The PDK used here is IHP SG13G2 with a modified .lib file: the timing, capacitance and power values were changed, while the .lef, .gds and wire RC files are unchanged. All results below are for the modified .lib, and differ from what the original PDK gives.

===== src/rtl/a_mux_serial_16v1.sv =====
// -----------------------------------------------------------------------------
// a_mux_serial_16v1
//   Parallel-to-serial transmitter for the serial management link. WIDTH-bit
//   words are shifted onto a 1-bit line LSB first, one bit per clk_emit strobe.
//   The strobe is a clock-enable sampled on clk_ref, not a clock.
//   Frames are contiguous and slot-aligned from reset: the line never stops.
//   A frame with no user word carries IDLE_WORD.
//
// Ports
//   clk_ref   in   1      system clock, all logic on posedge
//   rst_n     in   1      asynchronous active-low reset
//   clk_emit  in   1      bit strobe; one slot advances per cycle it is high
//   t_d       in   WIDTH  parallel word to send
//   t_dv      in   1      t_d valid; accepted when t_dv & t_rdy
//   t_rdy     out  1      holding register empty
//   t_do      out  1      serial data out (registered)
//   t_sof     out  1      high while t_do carries slot 0 of a frame
//   t_busy    out  1      current frame carries user data
//   t_udr     out  1      one-cycle pulse when a data frame is followed by idle
// -----------------------------------------------------------------------------
module a_mux_serial_16v1 #(
    parameter int                WIDTH     = 16,
    parameter logic [WIDTH-1:0]  IDLE_WORD = {WIDTH{1'b0}}
) (
    input  logic              clk_ref,
    input  logic              rst_n,
    input  logic              clk_emit,
    input  logic [WIDTH-1:0]  t_d,
    input  logic              t_dv,
    output logic              t_rdy,
    output logic              t_do,
    output logic              t_sof,
    output logic              t_busy,
    output logic              t_udr
);

    localparam int CW = (WIDTH > 1) ? $clog2(WIDTH) : 1;
    localparam logic [CW-1:0] LAST_SLOT = CW'(WIDTH - 1);

    typedef enum logic {
        S_IDLE = 1'b0,
        S_DATA = 1'b1
    } state_t;

    state_t            r_state;
    logic [WIDTH-1:0]  r_hold_q;
    logic              r_hold_v;
    logic [WIDTH-1:0]  r_sh_q;
    logic [CW-1:0]     r_cpt;
    logic              r_do;
    logic              r_sof;
    logic              r_udr;

    logic              w_accept;
    logic              w_load;
    logic [WIDTH-1:0]  w_word;
    logic [CW-1:0]     w_cpt_nxt;

    // Accept only into an empty holding register; a pending word is never
    // overwritten, the source keeps t_dv up until it is taken.
    assign w_accept  = t_dv & ~r_hold_v;

    // Slot-0 strobe loads a whole frame.
    assign w_load    = clk_emit & (r_cpt == '0);

    // Frame content: pending user word, else the idle pattern. A word arriving
    // on the very same edge is not bypassed; it waits for the next frame.
    assign w_word    = r_hold_v ? r_hold_q : IDLE_WORD;

    assign w_cpt_nxt = (r_cpt == LAST_SLOT) ? '0 : r_cpt + CW'(1);

    always_ff @(posedge clk_ref or negedge rst_n) begin
        if (!rst_n) begin
            r_state  <= S_IDLE;
            r_hold_q <= '0;
            r_hold_v <= 1'b0;
            r_sh_q   <= '0;
            r_cpt    <= '0;
            r_do     <= 1'b0;
            r_sof    <= 1'b0;
            r_udr    <= 1'b0;
        end else begin
            // Underrun is a single-cycle pulse; only a load can raise it.
            r_udr <= 1'b0;

            if (w_accept) begin
                r_hold_q <= t_d;
                r_hold_v <= 1'b1;
            end

            if (clk_emit) begin
                r_cpt <= w_cpt_nxt;
                if (w_load) begin
                    r_do   <= w_word[0];
                    r_sh_q <= w_word >> 1;
                    r_sof  <= 1'b1;
                    if (r_hold_v) begin
                        // Accept is blocked while hold is full, so this clear
                        // never races a same-cycle write.
                        r_hold_v <= 1'b0;
                        r_state  <= S_DATA;
                    end else begin
                        r_state  <= S_IDLE;
                        if (r_state == S_DATA)
                            r_udr <= 1'b1;
                    end
                end else begin
                    r_do   <= r_sh_q[0];
                    r_sh_q <= r_sh_q >> 1;
                    r_sof  <= 1'b0;
                end
            end
        end
    end

    assign t_rdy  = ~r_hold_v;
    assign t_do   = r_do;
    assign t_sof  = r_sof;
    assign t_busy = (r_state == S_DATA);
    assign t_udr  = r_udr;

endmodule


===== config.mk =====
export PLATFORM = ihp-sg13g2
export DESIGN_NAME = a_mux_serial_16v1
export DESIGN_NICKNAME = d
export VERILOG_FILES = /design/src/rtl/a_mux_serial_16v1.sv
export SDC_FILE = /design/constraint.sdc
export NUM_CORES = 1
export LEC_CHECK = 0
export ABC_AREA = 1
export BUFFER_PORTS_ARGS = -buffer_cell sg13g2_buf_4
export CAP_MARGIN = 30
export CORE_UTILIZATION = 45
export CTS_CLUSTER_DIAMETER = 30
export DETAILED_ROUTE_END_ITERATION = 7
export LIB_FILES = /design/modified/sg13g2_stdcell_typ_1p20V_25C.lib
export PLACE_DENSITY = 0.74
export SLEW_MARGIN = 20
export SYNTH_ARGS = -nofsm -noshare
export SYNTH_HDL_FRONTEND = slang
export SYNTH_SLANG_ARGS = --single-unit

===== constraint.sdc =====
create_clock -name clk_ref -period 0.8 [get_ports clk_ref]
set_clock_uncertainty 0.15 [all_clocks]
set_input_delay 0.04 -clock clk_ref [delete_from_list [all_inputs] [get_ports clk_ref]]
set_output_delay 0.04 -clock clk_ref [all_outputs]
set_load 0.01 [all_outputs]

===== ihp-sg13g2_excerpts/config.mk =====
# Excerpt of ihp-sg13g2/config.mk
# A value set with ?= is a default, which the design's own settings replace.
export DONT_USE_CELLS += \
sg13g2_lgcp_1 \
sg13g2_sighold \
sg13g2_slgcp_1 \
sg13g2_dfrbp_2
export CORE_MARGIN ?= 17.5
export PLACE_DENSITY ?= 0.65
export MIN_ROUTING_LAYER    ?= Metal2
export MAX_ROUTING_LAYER    ?= Metal5

===== ihp-sg13g2_excerpts/tech.lef =====
# Excerpt of ihp-sg13g2/lef/sg13g2_tech.lef
LAYER Metal2
  TYPE ROUTING ;
  DIRECTION VERTICAL ;
  PITCH 0.48 ;
  WIDTH 0.20 ;
END Metal2
LAYER Metal3
  TYPE ROUTING ;
  DIRECTION HORIZONTAL ;
  PITCH 0.42 ;
  WIDTH 0.20 ;
END Metal3
LAYER Metal4
  TYPE ROUTING ;
  DIRECTION VERTICAL ;
  PITCH 0.48 ;
  WIDTH 0.20 ;
END Metal4
LAYER Metal5
  TYPE ROUTING ;
  DIRECTION HORIZONTAL ;
  PITCH 0.42 ;
  WIDTH 0.20 ;
END Metal5
# Excerpt of ihp-sg13g2/lef/sg13g2_stdcell.lef
SITE CoreSite
  CLASS CORE ;
  SIZE 0.48 BY 3.78 ;
END CoreSite

===== ihp-sg13g2_excerpts/setRC.tcl =====
# Excerpt of ihp-sg13g2/setRC.tcl
# kohm/um and pF/um, for estimates until the routed wires are extracted.
set_layer_rc -layer Metal2 -resistance 2.53519E-03 -capacitance 1.69121E-04
set_layer_rc -layer Metal3 -resistance 1.54329E-03 -capacitance 1.82832E-04
set_layer_rc -layer Metal4 -resistance 6.31424E-04 -capacitance 1.66454E-04
set_layer_rc -layer Metal5 -resistance 6.84051E-04 -capacitance 8.57431E-05
set_wire_rc -signal -resistance 2.07259E-03 -capacitance 1.73072E-04
set_wire_rc -clock -resistance 2.48603E-03 -capacitance 1.44812E-04

===== ihp-sg13g2_excerpts/modified/cells.lib =====
/* Modified .lib (not the original IHP SG13G2 values) */
/* An excerpt, not the whole library; the values are the modified ones that the flow read. Cells:
   for some kinds of gate, the type with the most total area after synthesis of run 1. It also
   covers part of the worst setup path after synthesis of run 1. Some of that path's arcs have their
   delay table, with only the index points near the path's slews and loads. Where several tables fit
   an arc's edges, the slowest sets its delay; tables that set no delay on this path are left out.
   Further tables are examples, with their first few index points only. Everything else is left out.
   */
/* /design/modified/sg13g2_stdcell_typ_1p20V_25C.lib (modified) */
library (sg13g2_stdcell_typ_1p20V_25C) {
  delay_model : table_lookup;
  capacitive_load_unit (1,pf);
  leakage_power_unit : "1pW";
  time_unit : "1ns";
  voltage_unit : "1V";
  nom_voltage : 1.2;
  power_lut_template (POWER_7x7ds1) {
    variable_1 : input_transition_time;
    variable_2 : total_output_net_capacitance;
  }
  lu_table_template (TIMING_DELAY_7x7ds1) {
    variable_1 : input_net_transition;
    variable_2 : total_output_net_capacitance;
  }
  power_lut_template (passive_POWER_7x1ds1) {
    variable_1 : input_transition_time;
  }
  cell (sg13g2_a21oi_1) {
    area : 9.072;
    cell_leakage_power : 214.072;
    pin (Y) {
      direction : "output";
      function : "!((A1*A2)+B1)";
      max_capacitance : 0.3;
      timing () {
        related_pin : "A1";
        timing_sense : negative_unate;
        timing_type : combinational;
        cell_rise (TIMING_DELAY_7x7ds1) {
          index_1 ("0.0186, 0.0966, 0.174");
          index_2 ("0.001, 0.0234");
          values ( \
            "0.0347135, 0.13224", \
            "0.0537594, 0.15626", \
            "0.0641851, 0.176454" \
          );
        }
      }
    }
    pin (A1) {
      direction : "input";
      capacitance : 0.00328517;
    }
    pin (A2) {
      direction : "input";
      capacitance : 0.00332394;
    }
    pin (B1) {
      direction : "input";
      capacitance : 0.00313734;
    }
  }
  cell (sg13g2_buf_2) {
    area : 9.072;
    cell_leakage_power : 205.146;
    pin (X) {
      direction : "output";
      function : "A";
      max_capacitance : 0.6;
    }
    pin (A) {
      direction : "input";
      capacitance : 0.00280261;
    }
  }
  cell (sg13g2_buf_4) {
    area : 14.5152;
    pin (X) {
      direction : "output";
      function : "A";
      max_capacitance : 1.2;
      timing () {
        related_pin : "A";
        timing_sense : positive_unate;
        timing_type : combinational;
        cell_rise (TIMING_DELAY_7x7ds1) {
          index_1 ("0.0186, 0.0966");
          index_2 ("0.001, 0.0936");
          values ( \
            "0.047478, 0.0981362", \
            "0.0754165, 0.126867" \
          );
        }
      }
    }
    pin (A) {
      direction : "input";
      capacitance : 0.0039613;
    }
  }
  cell (sg13g2_dfrbpq_1) {
    area : 48.9888;
    cell_leakage_power : 638.145;
    pin (Q) {
      direction : "output";
      function : "IQ";
      max_capacitance : 0.3;
      timing () {
        related_pin : "CLK";
        timing_sense : non_unate;
        timing_type : rising_edge;
        cell_rise (TIMING_DELAY_7x7ds1) {
          index_1 ("0.0186, 0.0966");
          index_2 ("0.001, 0.0234");
          values ( \
            "0.110982, 0.157305", \
            "0.137657, 0.184388" \
          );
        }
      }
    }
    pin (CLK) {
      direction : "input";
      capacitance : 0.00265889;
      internal_power () {
        rise_power (passive_POWER_7x1ds1) {
          index_1 ("0.0186, 0.0966, 0.174");
          values ( \
            "0.00662808, 0.0063963, 0.00641214" \
          );
        }
      }
    }
    pin (D) {
      direction : "input";
      capacitance : 0.00136284;
    }
    pin (RESET_B) {
      direction : "input";
      capacitance : 0.00488319;
    }
    ff (IQ,IQN) {
      clear : "RESET_B'";
      clocked_on : "CLK";
      next_state : "D";
    }
  }
  cell (sg13g2_inv_1) {
    area : 5.4432;
    cell_leakage_power : 114.036;
    pin (Y) {
      direction : "output";
      function : "!(A)";
      max_capacitance : 0.3;
    }
    pin (A) {
      direction : "input";
      capacitance : 0.00329757;
    }
  }
  cell (sg13g2_inv_4) {
    area : 10.8864;
    pin (Y) {
      direction : "output";
      function : "!(A)";
      max_capacitance : 1.2;
      timing () {
        related_pin : "A";
        timing_sense : negative_unate;
        timing_type : combinational;
        cell_fall (TIMING_DELAY_7x7ds1) {
          index_1 ("0.0186, 0.0966");
          index_2 ("0.001, 0.0936");
          values ( \
            "0.0107346, 0.0475954", \
            "0.021107, 0.0776668" \
          );
        }
      }
    }
    pin (A) {
      direction : "input";
      capacitance : 0.0129043;
    }
  }
  cell (sg13g2_mux2_1) {
    area : 18.144;
    cell_leakage_power : 285.753;
    pin (X) {
      direction : "output";
      function : "(!S*A0)+(S*A1)";
      max_capacitance : 0.3;
      timing () {
        related_pin : "S";
        timing_sense : negative_unate;
        timing_type : combinational;
        when : "(A0 * !A1)";
        cell_fall (TIMING_DELAY_7x7ds1) {
          index_1 ("0.0186, 0.0966");
          index_2 ("0.001, 0.0234");
          values ( \
            "0.110886, 0.163747", \
            "0.137594, 0.190398" \
          );
        }
      }
      internal_power () {
        related_pin : "S";
        rise_power (POWER_7x7ds1) {
          index_1 ("0.0186, 0.0966, 0.174");
          index_2 ("0.001, 0.0234");
          values ( \
            "0.00726142, 0.0075659", \
            "0.00718834, 0.00747738", \
            "0.00716338, 0.00739578" \
          );
        }
      }
    }
    pin (A0) {
      direction : "input";
      capacitance : 0.00272494;
    }
    pin (A1) {
      direction : "input";
      capacitance : 0.00282692;
    }
    pin (S) {
      direction : "input";
      capacitance : 0.0049493;
    }
  }
  cell (sg13g2_nand2_1) {
    area : 7.2576;
    cell_leakage_power : 123.493;
    pin (Y) {
      direction : "output";
      function : "!(A*B)";
      max_capacitance : 0.3;
      internal_power () {
        related_pin : "B";
        rise_power (POWER_7x7ds1) {
          index_1 ("0.0186, 0.0966");
          index_2 ("0.001, 0.0234");
          values ( \
            "0.0013427, 0.00144426", \
            "0.0012377, 0.00135056" \
          );
        }
      }
    }
    pin (A) {
      direction : "input";
      capacitance : 0.00349198;
    }
    pin (B) {
      direction : "input";
      capacitance : 0.00360353;
    }
  }
  cell (sg13g2_nand2_2) {
    area : 10.8864;
    pin (Y) {
      direction : "output";
      function : "!(A*B)";
      max_capacitance : 0.6;
      timing () {
        related_pin : "A";
        timing_sense : negative_unate;
        timing_type : combinational;
        cell_rise (TIMING_DELAY_7x7ds1) {
          index_1 ("0.0186, 0.0966");
          index_2 ("0.001, 0.0468, 0.078");
          values ( \
            "0.0141069, 0.0598182, 0.0897455", \
            "0.0268906, 0.0892529, 0.120219" \
          );
        }
      }
    }
    pin (A) {
      direction : "input";
      capacitance : 0.00676586;
    }
    pin (B) {
      direction : "input";
      capacitance : 0.00691289;
    }
  }
  cell (sg13g2_xnor2_1) {
    area : 14.5152;
    cell_leakage_power : 208.401;
    pin (Y) {
      direction : "output";
      function : "!(A^B)";
      max_capacitance : 0.3;
      timing () {
        related_pin : "A";
        timing_sense : non_unate;
        timing_type : combinational;
        cell_rise (TIMING_DELAY_7x7ds1) {
          index_1 ("0.0186, 0.0966, 0.174");
          index_2 ("0.001, 0.0234, 0.039");
          values ( \
            "0.0489565, 0.167773, 0.248712", \
            "0.073744, 0.196725, 0.277991", \
            "0.0891425, 0.22173, 0.303699" \
          );
        }
      }
    }
    pin (A) {
      direction : "input";
      capacitance : 0.00792672;
    }
    pin (B) {
      direction : "input";
      capacitance : 0.00717452;
    }
  }
}

Results with the modified .lib:
# Yosys cells after proc, flatten, opt, wreduce, memory -nomap -nowiden
# Index checks and enable logic that the tools add are counted.
[word_totals] ff_bits=41 out_inout_bits=5 word_cells=29
[op_classes] n_addsub=1 eq_ne=1 n_mux=14 bitwise=3 n_reduce_logical=2
[ops] op="16-bit two-way mux" count=1
[ops] op="15-bit two-way mux" count=1
[ops] op="1-bit two-way mux" count=11
[ops] op="4-bit by 1-bit adder with 4-bit output (second input constant)" count=1
[ops] op="4-bit equality test (second input constant)" count=1
[ops] op="4-bit logical NOT" count=1
[ops] op="4-bit two-way mux" count=1
[ops] op="1-bit bitwise AND" count=2
[ops] op="2-bit AND reduction" count=1
[ops] op="1-bit inverter" count=1

# Logic depth before layout (Yosys ltp)
# Gate-level depths: netlist of run 1.
[logic_depth] word_depth=6 ltp_mapped=9 mapped_depth_nobuf=9

# Least setup slack after synthesis of run 1
# Ideal clock, no wire load.
[synth_path] path_type="register to register" start="register r_hold_v" end="register r_hold_q[0]" arrival_time_ns=0.460 t_required_ns=0.565 setup_slack_ns=0.105 path_stages_with_launch=6 n_path_buf=2 cell_sequence="dfrbpq_1 > buf_4 > inv_4 > nand2_2 > buf_4 > mux2_1"
[synth_between] elab_chain_cells=2
[synth_rtl] element="start, declared" line="47" source="logic r_hold_v;"
[synth_rtl] element="start signal, assigned" line="76" source="r_hold_v <= 1'b0;"
[synth_rtl] element="start signal, assigned" line="88" source="r_hold_v <= 1'b1;"
[synth_rtl] element="start signal, assigned" line="100" source="r_hold_v <= 1'b0;"
[synth_rtl] element="1-bit inverter"
[synth_rtl] element="via t_rdy" line="30" source="output logic t_rdy,"
[synth_rtl] element="1-bit bitwise AND" line="61" source="assign w_accept = t_dv & ~r_hold_v;"
[synth_rtl] element="end signal, assigned" line="87" source="r_hold_q <= t_d;"
[synth_rtl] element="end, declared" line="46" source="logic [WIDTH-1:0] r_hold_q;"
# The timed path passes the listed nets, and every way through them passes these cells.
# A chain may end at the register's enable or synchronous reset.

# Worst setup path in the final report of run 1
[layout_path] start="input clk_emit" end="register r_sh_q[0]"
[layout_between] elab_chain_cells=2
[layout_rtl] element="start, declared" line="27" source="input logic clk_emit,"
[layout_rtl] element="1-bit bitwise AND" line="64" source="assign w_load = clk_emit & (r_cpt == '0);"
[layout_rtl] element="15-bit two-way mux" line="93" source="if (w_load) begin"
[layout_rtl] element="end signal, assigned" line="95" source="r_sh_q <= w_word >> 1;"
[layout_rtl] element="end signal, assigned" line="109" source="r_sh_q <= r_sh_q >> 1;"
[layout_rtl] element="end, declared" line="48" source="logic [WIDTH-1:0] r_sh_q;"
# Parallel ways exist; a longest one is shown, timed or not.

# The excerpt's cells in the synthesized netlist of run 1
[synth_cells_by_type] cell="dfrbpq_1" count=40 total_area_um2=1959.6
[synth_cells_by_type] cell="nand2_1" count=50 total_area_um2=362.9
[synth_cells_by_type] cell="mux2_1" count=16 total_area_um2=290.3
[synth_cells_by_type] cell="inv_1" count=36 total_area_um2=196.0
[synth_cells_by_type] cell="a21oi_1" count=18 total_area_um2=163.3
[synth_cells_by_type] cell="buf_2" count=5 total_area_um2=45.4
[synth_cells_by_type] cell="buf_4" count=3 total_area_um2=43.5
[synth_cells_by_type] cell="nand2_2" count=4 total_area_um2=43.5
[synth_cells_by_type] cell="xnor2_1" count=2 total_area_um2=29.0
[synth_cells_by_type] cell="inv_4" count=1 total_area_um2=10.9
[synth_cells_by_type] cell="other types (7)" count=28 total_area_um2=279.4
[synth_cells_by_type] cell="all cells" count=203 total_area_um2=3423.8

# Slew, load and delay along the worst setup path after synthesis of run 1
# Ideal clock, no wire load.
[synth_launch] path_type="register to register" launch_clock_arrival_ns=0.0000
[synth_path_arcs] cell="dfrbpq_1" arc="CLK->Q" edge_in_out="rise->rise" input_transition_ns=0.0000 load_pF=0.0041 arc_delay_ns=0.1111
[synth_path_arcs] cell="buf_4" arc="A->X" edge_in_out="rise->rise" input_transition_ns=0.0207 load_pF=0.0416 arc_delay_ns=0.0704
[synth_path_arcs] cell="inv_4" arc="A->Y" edge_in_out="rise->fall" input_transition_ns=0.0387 load_pF=0.0235 arc_delay_ns=0.0236
[synth_path_arcs] cell="nand2_2" arc="A->Y" edge_in_out="fall->rise" input_transition_ns=0.0180 load_pF=0.0341 arc_delay_ns=0.0470
[synth_path_arcs] cell="buf_4" arc="A->X" edge_in_out="rise->rise" input_transition_ns=0.0546 load_pF=0.0500 arc_delay_ns=0.0873
[synth_path_arcs] cell="mux2_1" arc="S->X" edge_in_out="rise->fall" input_transition_ns=0.0445 load_pF=0.0014 arc_delay_ns=0.1206
[synth_path_end] arrival_time_ns=0.4600 t_required_ns=0.5652 setup_slack_ns=0.1052

Results with the modified .lib:
==> results of run 1 <==
-- metal layers --
layer | GRT usage, % | part of all wire [%] | up-vias
Metal1 | - | - | 803
Metal2 | 15.2 | 56 | 647
Metal3 | 9.09 | 43 | 13
Metal4 | 0 | 0.95 | 0
Metal5 | 0 | 0 | -
-- flip-flops by register name, indices dropped and copies added (netlist names) --
name      cells
t_udr         1
t_busy        1
r_hold_q     16
t_do          1
r_sh_q       15
t_sof         1
r_cpt         4
r_hold_v      1
-- where the power goes --
| part | total [mW] | switching [mW] | internal, mW |
|---|---|---|---|
| registers | 2.60 | 0.301 | 2.30 |
| logic | 1.21 | 0.706 | 0.504 |
| clock network | 0.731 | 0.417 | 0.314 |
| total | 4.54 | 1.42 | 3.12 |
-- critical path, stage by stage --
cell	delay, ns
dlygate4sd3_1	0.23
buf_4	0.07
nand3_1	0.07
inv_2	0.04
nand2_2	0.06
buf_1	0.09
nand2_1	0.03
a21oi_1	0.04
-- cell usage after synthesis --
cell type | n | area share (%)
nand2_1 | 50 | 11
dfrbpq_1 | 40 | 57
inv_1 | 36 | 5.7
a21oi_1 | 18 | 4.8
mux2_1 | 16 | 8.5
nand4_1 | 15 | 4.8
buf_2 | 5 | 1.3
inv_2 | 5 | 1.1
nand2_2 | 4 | 1.3
buf_4 | 3 | 1.3
nand3_1 | 3 | 0.79
nand2b_1 | 2 | 0.53
xnor2_1 | 2 | 0.85
a21o_1 | 1 | 0.37
buf_1 | 1 | 0.21
inv_4 | 1 | 0.32
xor2_1 | 1 | 0.42
-- timing repair --
item,CTS,global route
hold buffers,19,0
setup buffers,0,0
endpoints found under the setup margin,0,6
gates resized for setup,0,4
hold endpoints to repair,40,0
-- worst max path at each step --
stage	end	slack [ns]	depth (start not counted)
after floorplan	r_hold_q[0]	0.11	5
after global placement	r_hold_q[11]	0.06	4
after detailed placement	r_hold_q[13]	0.05	4
after CTS	r_sh_q[0]	0.02	7
after global routing	r_sh_q[3]	0.001	8
final	r_sh_q[0]	0.02	8
-- layout make-up --
class | instances | area (sq um) | area share [%]
Multi-Input combinational cell | 112 | 1120 | 26.1
Inverter | 42 | 243 | 5.65
Clock buffer | 9 | 131 | 3.03
Timing Repair Buffer | 65 | 847 | 19.7
Sequential cell | 40 | 1960 | 45.5
-- cells by family after synthesis --
family	share of synthesized area [%]
DFF	57.2
buffers and inverters	9.91
xor gates and xnor gates	1.27
AOI/OAI and AO/OA	5.14
and+or+nand+nor	18.0
muxes	8.48
==> flow_results.org, run 1 <==
** Clock tree
- Reg clk slew, reported paths :: 0.03 ns
- The H-tree generated during clock tree synthesis spans 3 levels.
- The clock passes through at most 2 buffers.
- Clock root cell :: buf_4
- Latest clock arrival within the worst-skew pair :: 0.14 ns
- TritonCTS clock tree :: built
- In this run, CTS created clock tree buffers numbering 9.
- Clk sink count :: 40

** Critical path
- Measured in cells, the most critical reg-to-reg path has a length of 4.
- Setup slack on the worst reg-to-reg path comes out at 0.07 ns.
- At the worst endpoint, the arrival time is 0.69 ns.
- In this run the critical register-to-register path is launched from r_hold_v.
- In this run the worst setup path begins at clk_emit.
- Sort of element at the start of the critical path :: input port
- The worst setup path is captured at a flop.
- FF-to-FF End :: r_hold_q[13]
- For the worst setup path, the data required time is 0.71 ns.
- Kind of critical path :: input port to flop
- Max Fanout on Critical Path :: 6

** STA
- Post-route worst hold slack :: 0.0535 ns
- Final Max Slew Viols :: 0
- The number of max-fanout violations in the final report is 0.
- In the finished design, the share of the clock period the worst path needs comes to 97.0%.
- Final setup margin :: 0.0238 ns
- Least-Margin Pin Slew :: 0.151 ns
- Final setup TNS :: 0 ns
- Final number of hold-violating endpoints :: 0
- After layout, the minimum clock period comes to 0.776 ns.
- RSZ-0062 raised after global routing :: no
- For this run, the top clock speed supported by timing is 1290 MHz.
- Headroom to the max-slew limit came out at 94.0%.
- Setup violations remaining at the end of the flow were counted as 0.

** Die
- Height of the die :: 122 um
- Core region area :: 7220 sq um
- DIE AREA :: 14900 sq um
- The initialized floorplan defines 22 standard-cell rows.
- The initial utilization of the core area, before any placement, comes to 47.4%.
- Pin placement for this block handled 25 I/O pins.
- Tapcell count :: 0
- Width of the die :: 122 um

** Drt
- Wirelength per Cell :: 21.6 um
- The first TritonRoute pass finished after 4 iterations.
- Avg Vias per Cell :: 5.46
- In the final routing, the length of wire on Metal2 measures 3.25 mm.
- Antenna violation net count after detailed routing :: 0
- For this run, design rule violations remaining after detail routing come to 0.
- Via count :: 1463
- After detailed routing, the Metal4 layer carries 55 um of wire.
- The routed design uses 2.48 mm of Metal3 wire.
- Summed over all layers, the routed wires come to 5.79 mm.
- The first routing iteration left 82 violations.

** Placement
- Port buffering added 24 buffers.
- Total half-perimeter wirelength after legalization and detailed placement :: 4.26 mm
- Prior to clock tree synthesis, the placed netlist has a worst setup slack of 0.0507 ns.
- GPL Wtd Cong :: 0.460
- Including well taps, the total number of placed cells is 240.
- Area post-placement :: 3850 sq um

** Finish
- Non-filler cells, final :: 268
- Antenna diode instance count :: 0
- Post-synthesis to final-layout area growth :: 25.8%
- Post-route standard cell area excluding fillers :: 4310 sq um
- Commonest non-fill, non-tap cell in the layout :: nand2_1
- Fill cell total of the finished layout :: 364
- At the end of the flow the core is filled with cells to 59.6%.
- In the layout the commonest cells are nand2_1 (50), dfrbpq_1 (40), inv_1 (36), buf_4 (36), dlygate4sd3_1 (19).
- Final layout net count :: 290
- The post-route netlist has 18.7% of its cells at a drive strength greater than 1.

** Logic synthesis
- Mapped cell area :: 3420 sq um
- Sequential share of the synthesized area :: 57.2%
- In the synthesized netlist, the number of instances is 203.
- Warning count from the yosys run :: 1
- A synthesized cell averages 16.9 sq um.
- Unique masters post-synth :: 17
- Register bit count reported by yosys :: 40
- Post-Syn Nets :: 223

** Global routing
- Antenna violations before repair :: 0
- The first global-routing pass estimated 9.42 mm of wire.
- Across every metal layer, demand over resource in global routing totals 5.89%.
- Maximum number of pins on one net before global-route repair :: 9
- The via count of the first global-routing pass is 1577.
- Global-route congestion overflow total :: 0

** Worst hold path
- The path with the worst hold slack has its endpoint at r_sh_q[14].
- Number of cells on the worst hold path :: 2
- Path category of the worst min-delay check :: flop to flop
- In this run the most critical hold path is launched from r_hold_q[15].

** Power
- LEAKAGE :: 223 nW
- VDD sags by at most 19.6 mV.
- PD cells :: 1050 nW/um^2
- Power Total :: 4.54 mW

** Job
- MaxCap Viol Count :: 0

** Status
- Result of the run :: completed
Power figures use the tool's default switching activity.
==> run 2, diff against run 1 <==
--- a/config.mk
+++ b/config.mk
@@ -12,7 +12,7 @@
 export CTS_CLUSTER_DIAMETER = 30
 export DETAILED_ROUTE_END_ITERATION = 7
 export LIB_FILES = /design/modified/sg13g2_stdcell_typ_1p20V_25C.lib
-export PLACE_DENSITY = 0.74
+export PLACE_DENSITY = 0.72
 export SLEW_MARGIN = 20
 export SYNTH_ARGS = -nofsm -noshare
 export SYNTH_HDL_FRONTEND = slang
Results with the modified .lib:
==> flow_results.org, run 2 (synthesis results as in run 1) <==
** Finish
- Post-synthesis to final-layout area growth :: 26.0% (was 25.8%)
- The most frequent standard cell in the layout excluding fill and tap cells is nand2_1 (unchanged).
- The fraction of final layout cells with drive strength greater than 1 was 18.5% (was 18.7%).
- Top flop regs :: r_hold_q x16, r_sh_q x15, r_cpt x4 (unchanged)
- The total inserted antenna cells is 0 (unchanged).
- Max reg flops :: 16 (unchanged)
- The final layout net count is 292 (was 290).
- The register ranked first by flip-flop count is r_hold_q (unchanged).
- Most frequent cells in the layout: nand2_1 (50), dfrbpq_1 (40), inv_1 (36) (was nand2_1 (50), dfrbpq_1 (40), inv_1 (36), buf_4 (36), dlygate4sd3_1 (19)).

** Critical path
- Kind of critical path :: input port to flop (unchanged)
- Arrival time at the worst endpoint :: 0.68 ns (was 0.69 ns)
- FF-to-FF End :: r_sh_q[1] (was r_hold_q[13])
- The category of cells accounting for the largest share of critical-path delay is buffers and inverters (unchanged).
- The required time at the worst-slack endpoint was 0.71 ns (about the same).
- The startpoint of the most critical register-to-register path is r_cpt[0] (was r_hold_v).
- The number of buffer and inverter instances along the worst setup path is 4 (unchanged).
- The top fanout value on the critical path is 8 (was 6).
- Cells along the critical path :: dlygate4sd3_1 -> buf_4 -> nand3_1 -> inv_2 -> nand2_2 -> buf_2 -> nand2_1 -> a21oi_1 (was dlygate4sd3_1 -> buf_4 -> nand3_1 -> inv_2 -> nand2_2 -> buf_1 -> nand2_1 -> a21oi_1)
- Endpoint kind of the worst setup timing path :: flop (unchanged)
- The critical path's largest stage delay came to 0.24 ns (was 0.23 ns).
- Critical Path Source :: clk_emit (unchanged)
- The slack of the worst reg-to-reg path came to 0.05 ns (was 0.07 ns).
- Worst-case reg-to-reg path depth :: 6 (was 4)
- Slowest stage cell, crit path :: dlygate4sd3_1 (unchanged)
- Sort of element at the start of the critical path :: input port (unchanged)

** Drt
- Metal2 Routed Length :: 3.03 mm (was 3.25 mm)
- The via count of the routed design is 1491 (was 1463).
- The number of detailed-route iterations in the first pass came to 4 (unchanged).
- The average wire per standard cell was 20.8 um (was 21.6 um).
- Avg Vias per Cell :: 5.52 (was 5.46)
- Final WL :: 5.60 mm (was 5.79 mm)
- Detailed-routed wire length on Metal4 :: 142 um (was 55 um)
- The wire length on Metal3 is 2.43 mm (was 2.48 mm).
- DRC Markers :: 0 (unchanged)
- The starting DRC count in detailed routing came to 67 (was 82).
- Antenna violation net count after detailed routing :: 0 (unchanged)

** Clock tree
- Latest clock arrival within the worst-skew pair :: 0.14 ns (about the same)
- The total CTS buffers was 9 (unchanged).
- The CTS tree was built (unchanged).
- Clock root cell :: buf_4 (unchanged)
- Maximum level of the CTS H-tree :: 3 (unchanged)
- Buffer levels on the longest clock path :: 2 (unchanged)
- The clock input transition at the sequential cells of the worst setup and hold paths was 0.03 ns (about the same).
- The CTS sink count is 40 (unchanged).

** Job
- MaxCap Viol Count :: 0 (unchanged)

** Worst hold path
- Number of cells on the worst hold path :: 2 (unchanged)
- The origin of the worst min-delay path is t_busy (was r_hold_q[15]).
- The type of the most critical hold path is flop to flop (unchanged).
- Hold Path End :: t_udr (was r_sh_q[14])

** Global routing
- The initial antenna violation count was 0 (unchanged).
- The first-pass GRT wire length came to 9.17 mm (was 9.42 mm).
- The residual overflow from global routing came to 0 (unchanged).
- GRT Util Overall :: 5.63% (was 5.89%)
- The via count of the first global-routing pass is 1542 (was 1577).
- Maximum number of pins on one net before global-route repair :: 9 (unchanged)

** STA
- Final number of hold-violating endpoints :: 0 (unchanged)
- Max-fanout violation count :: 0 (unchanged)
- The measured slew at the worst slew-check pin was 0.148 ns (was 0.151 ns).
- Fraction of the cycle the final worst path needs :: 96.0% (was 97.0%)
- The final setup violation count was 0 (unchanged).
- Final Max Slew Viols :: 0 (unchanged)
- Fmax achieved :: 1300 MHz (was 1290 MHz)
- RSZ-0062 raised after global routing :: yes (was no)
- The time the final worst path needs with I/O delays and setup came to 0.768 ns (was 0.776 ns).
- The worst max-slew margin expressed relative to the limit was 94.1% (was 94.0%).
- Final setup margin :: 0.0316 ns (was 0.0238 ns)

** Power
- The worst ir drop on vdd was 6.55 mV (was 19.6 mV).
- The share of power burned in combinational logic came to 26.9% (was 26.6%).
- Power Total :: 4.51 mW (was 4.54 mW)
- The part of the power in registers was 56.9% (was 57.3%).
- LEAKAGE :: 217 nW (was 223 nW)
- PD cells :: 1050 nW/um^2 (about the same)
- Clock network fraction of design power :: 16.2% (was 16.1%)
- Sw Ratio :: 30.8% (was 31.4%)
- The internal power contribution was 3.12 mW (about the same).
- The net switching power figure came to 1.39 mW (was 1.42 mW).

** Placement
- The final estimated routing congestion in global placement came to 0.473 (was 0.460).
- Total half-perimeter wirelength after legalization and detailed placement :: 4.02 mm (was 4.26 mm)
- Port Buffer Count :: 24 (unchanged)
- Worst Setup Slack post-DPL :: 0.0315 ns (was 0.0507 ns)

** Die
- Height of the die :: 122 um (unchanged)
- The I/O pin count is 25 (unchanged).
- Cell Rows :: 22 (unchanged)
- The overall die width is 122 um (unchanged).
- The number of well-tap cells placed was 0 (unchanged).
- DIE AREA :: 14900 sq um (unchanged)
- Core region area :: 7220 sq um (unchanged)
- The initial cell density of the core was 47.4% (unchanged).

** Status
- Result of the run :: completed (unchanged)
run 2: cell count changes in the layout (fill, tap and decap cells not counted), sizes merged:
cell	before	now
buf	55	57
run 2: area by class of cell:
cell class	count	area [sq um]
clock buffer	9	131
timing repair buffer	67	856
fill	387	2910
sequential	40	1960
inverter	42	243
multi-input combinational	112	1120
run 2: timing repair:
item	4_1_cts	5_1_grt
gates resized for setup	0	4
hold endpoints to repair	43	0
setup buffers	0	1
hold buffers	19	0
setup endpoints to repair	0	16
run 2: how the worst max path moves through the flow:
stage,end,slack (ns),cells after the start
after floorplan,r_hold_q[0],0.11,5
after global placement,r_sh_q[1],0.05,7
after detailed placement,t_do,0.03,7
after CTS,r_sh_q[11],0.003,7
after global routing,r_sh_q[12],-0.009,6
final,r_sh_q[11],0.03,8
run 2: routing by layer:
layer	share of wire (%)	GRT usage, %	up-vias
Metal1	-	-	807
Metal2	54	14.6	660
Metal3	43	8.52	24
Metal4	2.5	0.160	0
Metal5	0	0	-
run 2: worst register-to-register path: cells and delay by family (launching register included):
family	cells	stage delay (ns)
AO/OA/AOI/OAI	1	0.06
flip-flops	1	0.15
buffers and inverters	3	0.16
AND/OR/NAND/NOR	2	0.14
run 2: through the flow:
stage               TNS (ns)  hold slack (ns)  cells  utilization, %  cell area [sq um]
finish                     0           0.0514    270            59.7               4310
global route        -0.00962           0.0611    270            59.7               4310
CTS                        0           0.0525    269            59.4               4290
detailed placement         0          0.00832    241            53.3               3850
global placement           0          0.00653    241            53.3               3850
floorplan                  0          -0.0411    203               -               3420
run 2: power by group through the flow:
| stage | Combinational [mW] | Sequential [mW] | Clock [mW] |
|---|---|---|---|
| global route | 1.38 | 2.64 | 0.816 |
| CTS | 1.21 | 2.58 | 0.748 |
| detailed placement | 1.15 | 2.59 | 0 |
| floorplan | 0.815 | 2.51 | 0 |
| finish | 1.22 | 2.57 | 0.731 |
| global placement | 1.12 | 2.58 | 0 |
==> run 3, diff against run 2 <==
--- a/config.mk
+++ b/config.mk
@@ -12,7 +12,7 @@
 export CTS_CLUSTER_DIAMETER = 30
 export DETAILED_ROUTE_END_ITERATION = 7
 export LIB_FILES = /design/modified/sg13g2_stdcell_typ_1p20V_25C.lib
-export PLACE_DENSITY = 0.72
+export PLACE_DENSITY = 0.76
 export SLEW_MARGIN = 20
 export SYNTH_ARGS = -nofsm -noshare
 export SYNTH_HDL_FRONTEND = slang
Results with the modified .lib:
==> flow_results.org, run 3 (synthesis results as in run 1) <==
** Drt
- The post-detailed-route count of antenna-violating nets was 0 (unchanged).
- The starting DRC count in detailed routing came to 54 (was 67).
- Wirelength per Cell :: 20.7 um (was 20.8 um)
- The via density per instance was 5.37 (was 5.52).
- The number of detailed-route iterations in the first pass is 4 (unchanged).
- Final WL :: 5.71 mm (was 5.60 mm)
- The via count of the routed design is 1483 (was 1491).
- DRC Markers :: 0 (unchanged)

** Critical path
- The startpoint kind of the worst setup timing path is a flop (was input port).
- Endpoint kind of the worst setup timing path :: flop (unchanged)
- CP top delay family :: flip-flops (was buffers and inverters)
- The required time at the worst-slack endpoint is 0.71 ns (about the same).
- The data arrival time of the critical path was 0.66 ns (was 0.68 ns).
- Slowest stage cell, crit path :: dfrbpq_1 (was dlygate4sd3_1)
- Max Fanout on Critical Path :: 8 (unchanged)
- Cells along the critical path: inv_4 -> nand2_2 -> buf_1 -> mux2_1 (was dlygate4sd3_1 -> buf_4 -> nand3_1 -> inv_2 -> nand2_2 -> buf_2 -> nand2_1 -> a21oi_1).
- Maximum cell stage delay along the critical path :: 0.16 ns (was 0.24 ns)
- The number of buffer and inverter instances along the worst setup path is 2 (was 4).
- Kind of critical path :: flop to flop (was input port to flop)

** Finish
- Most frequent cells in the layout: nand2_1 (50), dfrbpq_1 (39), inv_1 (36) (was nand2_1 (50), dfrbpq_1 (40), inv_1 (36)).
- Non-filler cells, final :: 276 (was 270)
- Post-synthesis to final-layout area growth :: 28.9% (was 26.0%)
- Commonest non-fill, non-tap cell in the layout :: nand2_1 (unchanged)
- The number of flip-flops in the largest register was 16 (unchanged).
- The register ranked first by flip-flop count is r_hold_q (unchanged).
- Proportion of layout cells with a drive suffix above 1 :: 18.1% (was 18.5%)
- The final layout net count came to 298 (was 292).
- Top flop regs: r_hold_q x16, r_sh_q x15, r_cpt x4 (unchanged).
- The core occupancy in the finished layout is 61.1% (was 59.7%).
- The total inserted antenna cells was 0 (unchanged).
- The number of fill cells in the layout is 346 (was 387).

** Power
- The worst ir drop on vdd came to 34.7 mV (was 6.55 mV).
- The leakage power of the design is 221 nW (was 217 nW).
- PD cells :: 1040 nW/um^2 (was 1050 nW/um^2)
- Power Total :: 4.57 mW (was 4.51 mW)

** Job
- MaxCap Viol Count :: 0 (unchanged)

** STA
- Fmax achieved :: 1340 MHz (was 1300 MHz)
- Max_slew headroom :: 94.6% (was 94.1%)
- Final setup margin :: 0.0524 ns (was 0.0316 ns)
- Final-report setup violation count :: 0 (unchanged)
- Final Max Slew Viols :: 0 (unchanged)
- The final sum of negative setup slack was 0 ns (unchanged).
- Final number of hold-violating endpoints :: 0 (unchanged)
- Fraction of the cycle the final worst path needs :: 93.4% (was 96.0%)
- Least-Margin Pin Slew :: 0.135 ns (was 0.148 ns)
- Max-fanout violation count :: 0 (unchanged)
- Period minus WS final :: 0.748 ns (was 0.768 ns)

** Clock tree
- Buffer levels on the longest clock path :: 2 (unchanged)
- Latest clock arrival within the worst-skew pair :: 0.14 ns (about the same)
- TritonCTS clock tree :: built (unchanged)
- The root buffer selected by CTS was buf_4 (unchanged).
- The CTS sink count was 40 (unchanged).
- The total CTS buffers is 9 (unchanged).
- The clock input transition at the sequential cells of the worst setup and hold paths is 0.03 ns (about the same).
- The H-tree level count came to 3 (unchanged).

** Global routing
- GRT Util Overall :: 5.69% (was 5.63%)
- The via count of the first global-routing pass was 1508 (was 1542).
- Maximum number of pins on one net before global-route repair :: 9 (unchanged)
- Wire length of the first global-routing pass :: 9.19 mm (was 9.17 mm)
- Global-route congestion overflow total :: 0 (unchanged)
- The initial antenna violation count was 0 (unchanged).

** Placement
- The instance count after placement with tap cells included came to 240 (was 241).
- The worst slack at placement came to 0.0467 ns (was 0.0315 ns).
- The final HPWL from detailed placement came to 3.96 mm (was 4.02 mm).
- The count of port buffers added during placement is 24 (unchanged).
- The final estimated routing congestion in global placement is 0.471 (was 0.473).

** Status
- Result of the run: completed (unchanged).

** Die
- Initial standard-cell utilization of the core :: 47.4% (unchanged)
- DIE AREA :: 14900 sq um (unchanged)
- Height of the die :: 122 um (unchanged)
- Num ports :: 25 (unchanged)
- The overall die width came to 122 um (unchanged).
- The number of placement rows came to 22 (unchanged).
- Core region area :: 7220 sq um (unchanged)
- The number of well-tap cells placed was 0 (unchanged).

** Worst hold path
- The type of the most critical hold path is input port to flop (was flop to flop).
-- run 3: cell count changes in the layout (fill, tap and decap cells not counted), sizes merged --
| cell | change |
|---|---|
| buf | +1 |
| dlygate4sd3 | +5 |
-- run 3: path summary, 6_finish.rpt --
kind,startpoint,endpoint,slack [ns],cells past startpoint
max in group asynchronous,rst_n,r_hold_q[5],0.20,3
worst min-delay path,clk_emit,r_cpt[0],0.003,3
worst min register to register,r_hold_q[15],r_sh_q[14],0.06,2
min in group asynchronous,rst_n,r_sh_q[6],0.20,3
worst max register to register,r_hold_v,r_hold_q[8],0.05,4
worst max-delay path,r_hold_v,r_hold_q[8],0.05,4
-- run 3: layout make-up --
type | count | area (sq um) | share of cell area (%)
timing repair buffer | 73 | 953 | 21.6
clock buffer | 9 | 131 | 2.96
sequential | 40 | 1960 | 44.4
multi-input combinational | 112 | 1120 | 25.5
inverter | 42 | 243 | 5.51
-- run 3: report_power, final --
group / internal, mW / switching, mW
combinational: 0.552 / 0.712
sequential: 2.30 / 0.272
clock: 0.314 / 0.420
total: 3.17 / 1.40
-- run 3: what timing repair did --
action | CTS | global route
endpoints found under the hold margin | 43 | 1
endpoints found under the setup margin | 0 | 15
setup buffers | 0 | 3
hold buffers | 23 | 1
resized for setup | 0 | 6
-- run 3: worst reg2reg max path, stage by stage (launching register included) --
cell	delay [ns]
dfrbpq_1	0.16
inv_4	0.03
nand2_2	0.04
buf_1	0.13
mux2_1	0.15
-- run 3: per-layer routing --
metal	vias to the layer above	wire length [um]	GRT usage, %
Metal5	-	0	0
Metal4	0	118	0
Metal3	24	2270	8.27
Metal2	641	3310	15.3
Metal1	818	-	-
-- run 3: through the flow --
stage | instance area (sq um) | hold WS, ns
floorplan | 3420 | -0.0411
global placement | 3840 | 0.00826
detailed placement | 3840 | 0.00971
CTS | 4350 | -0.0917
global route | 4410 | 0.00157
finish | 4410 | 0.00322
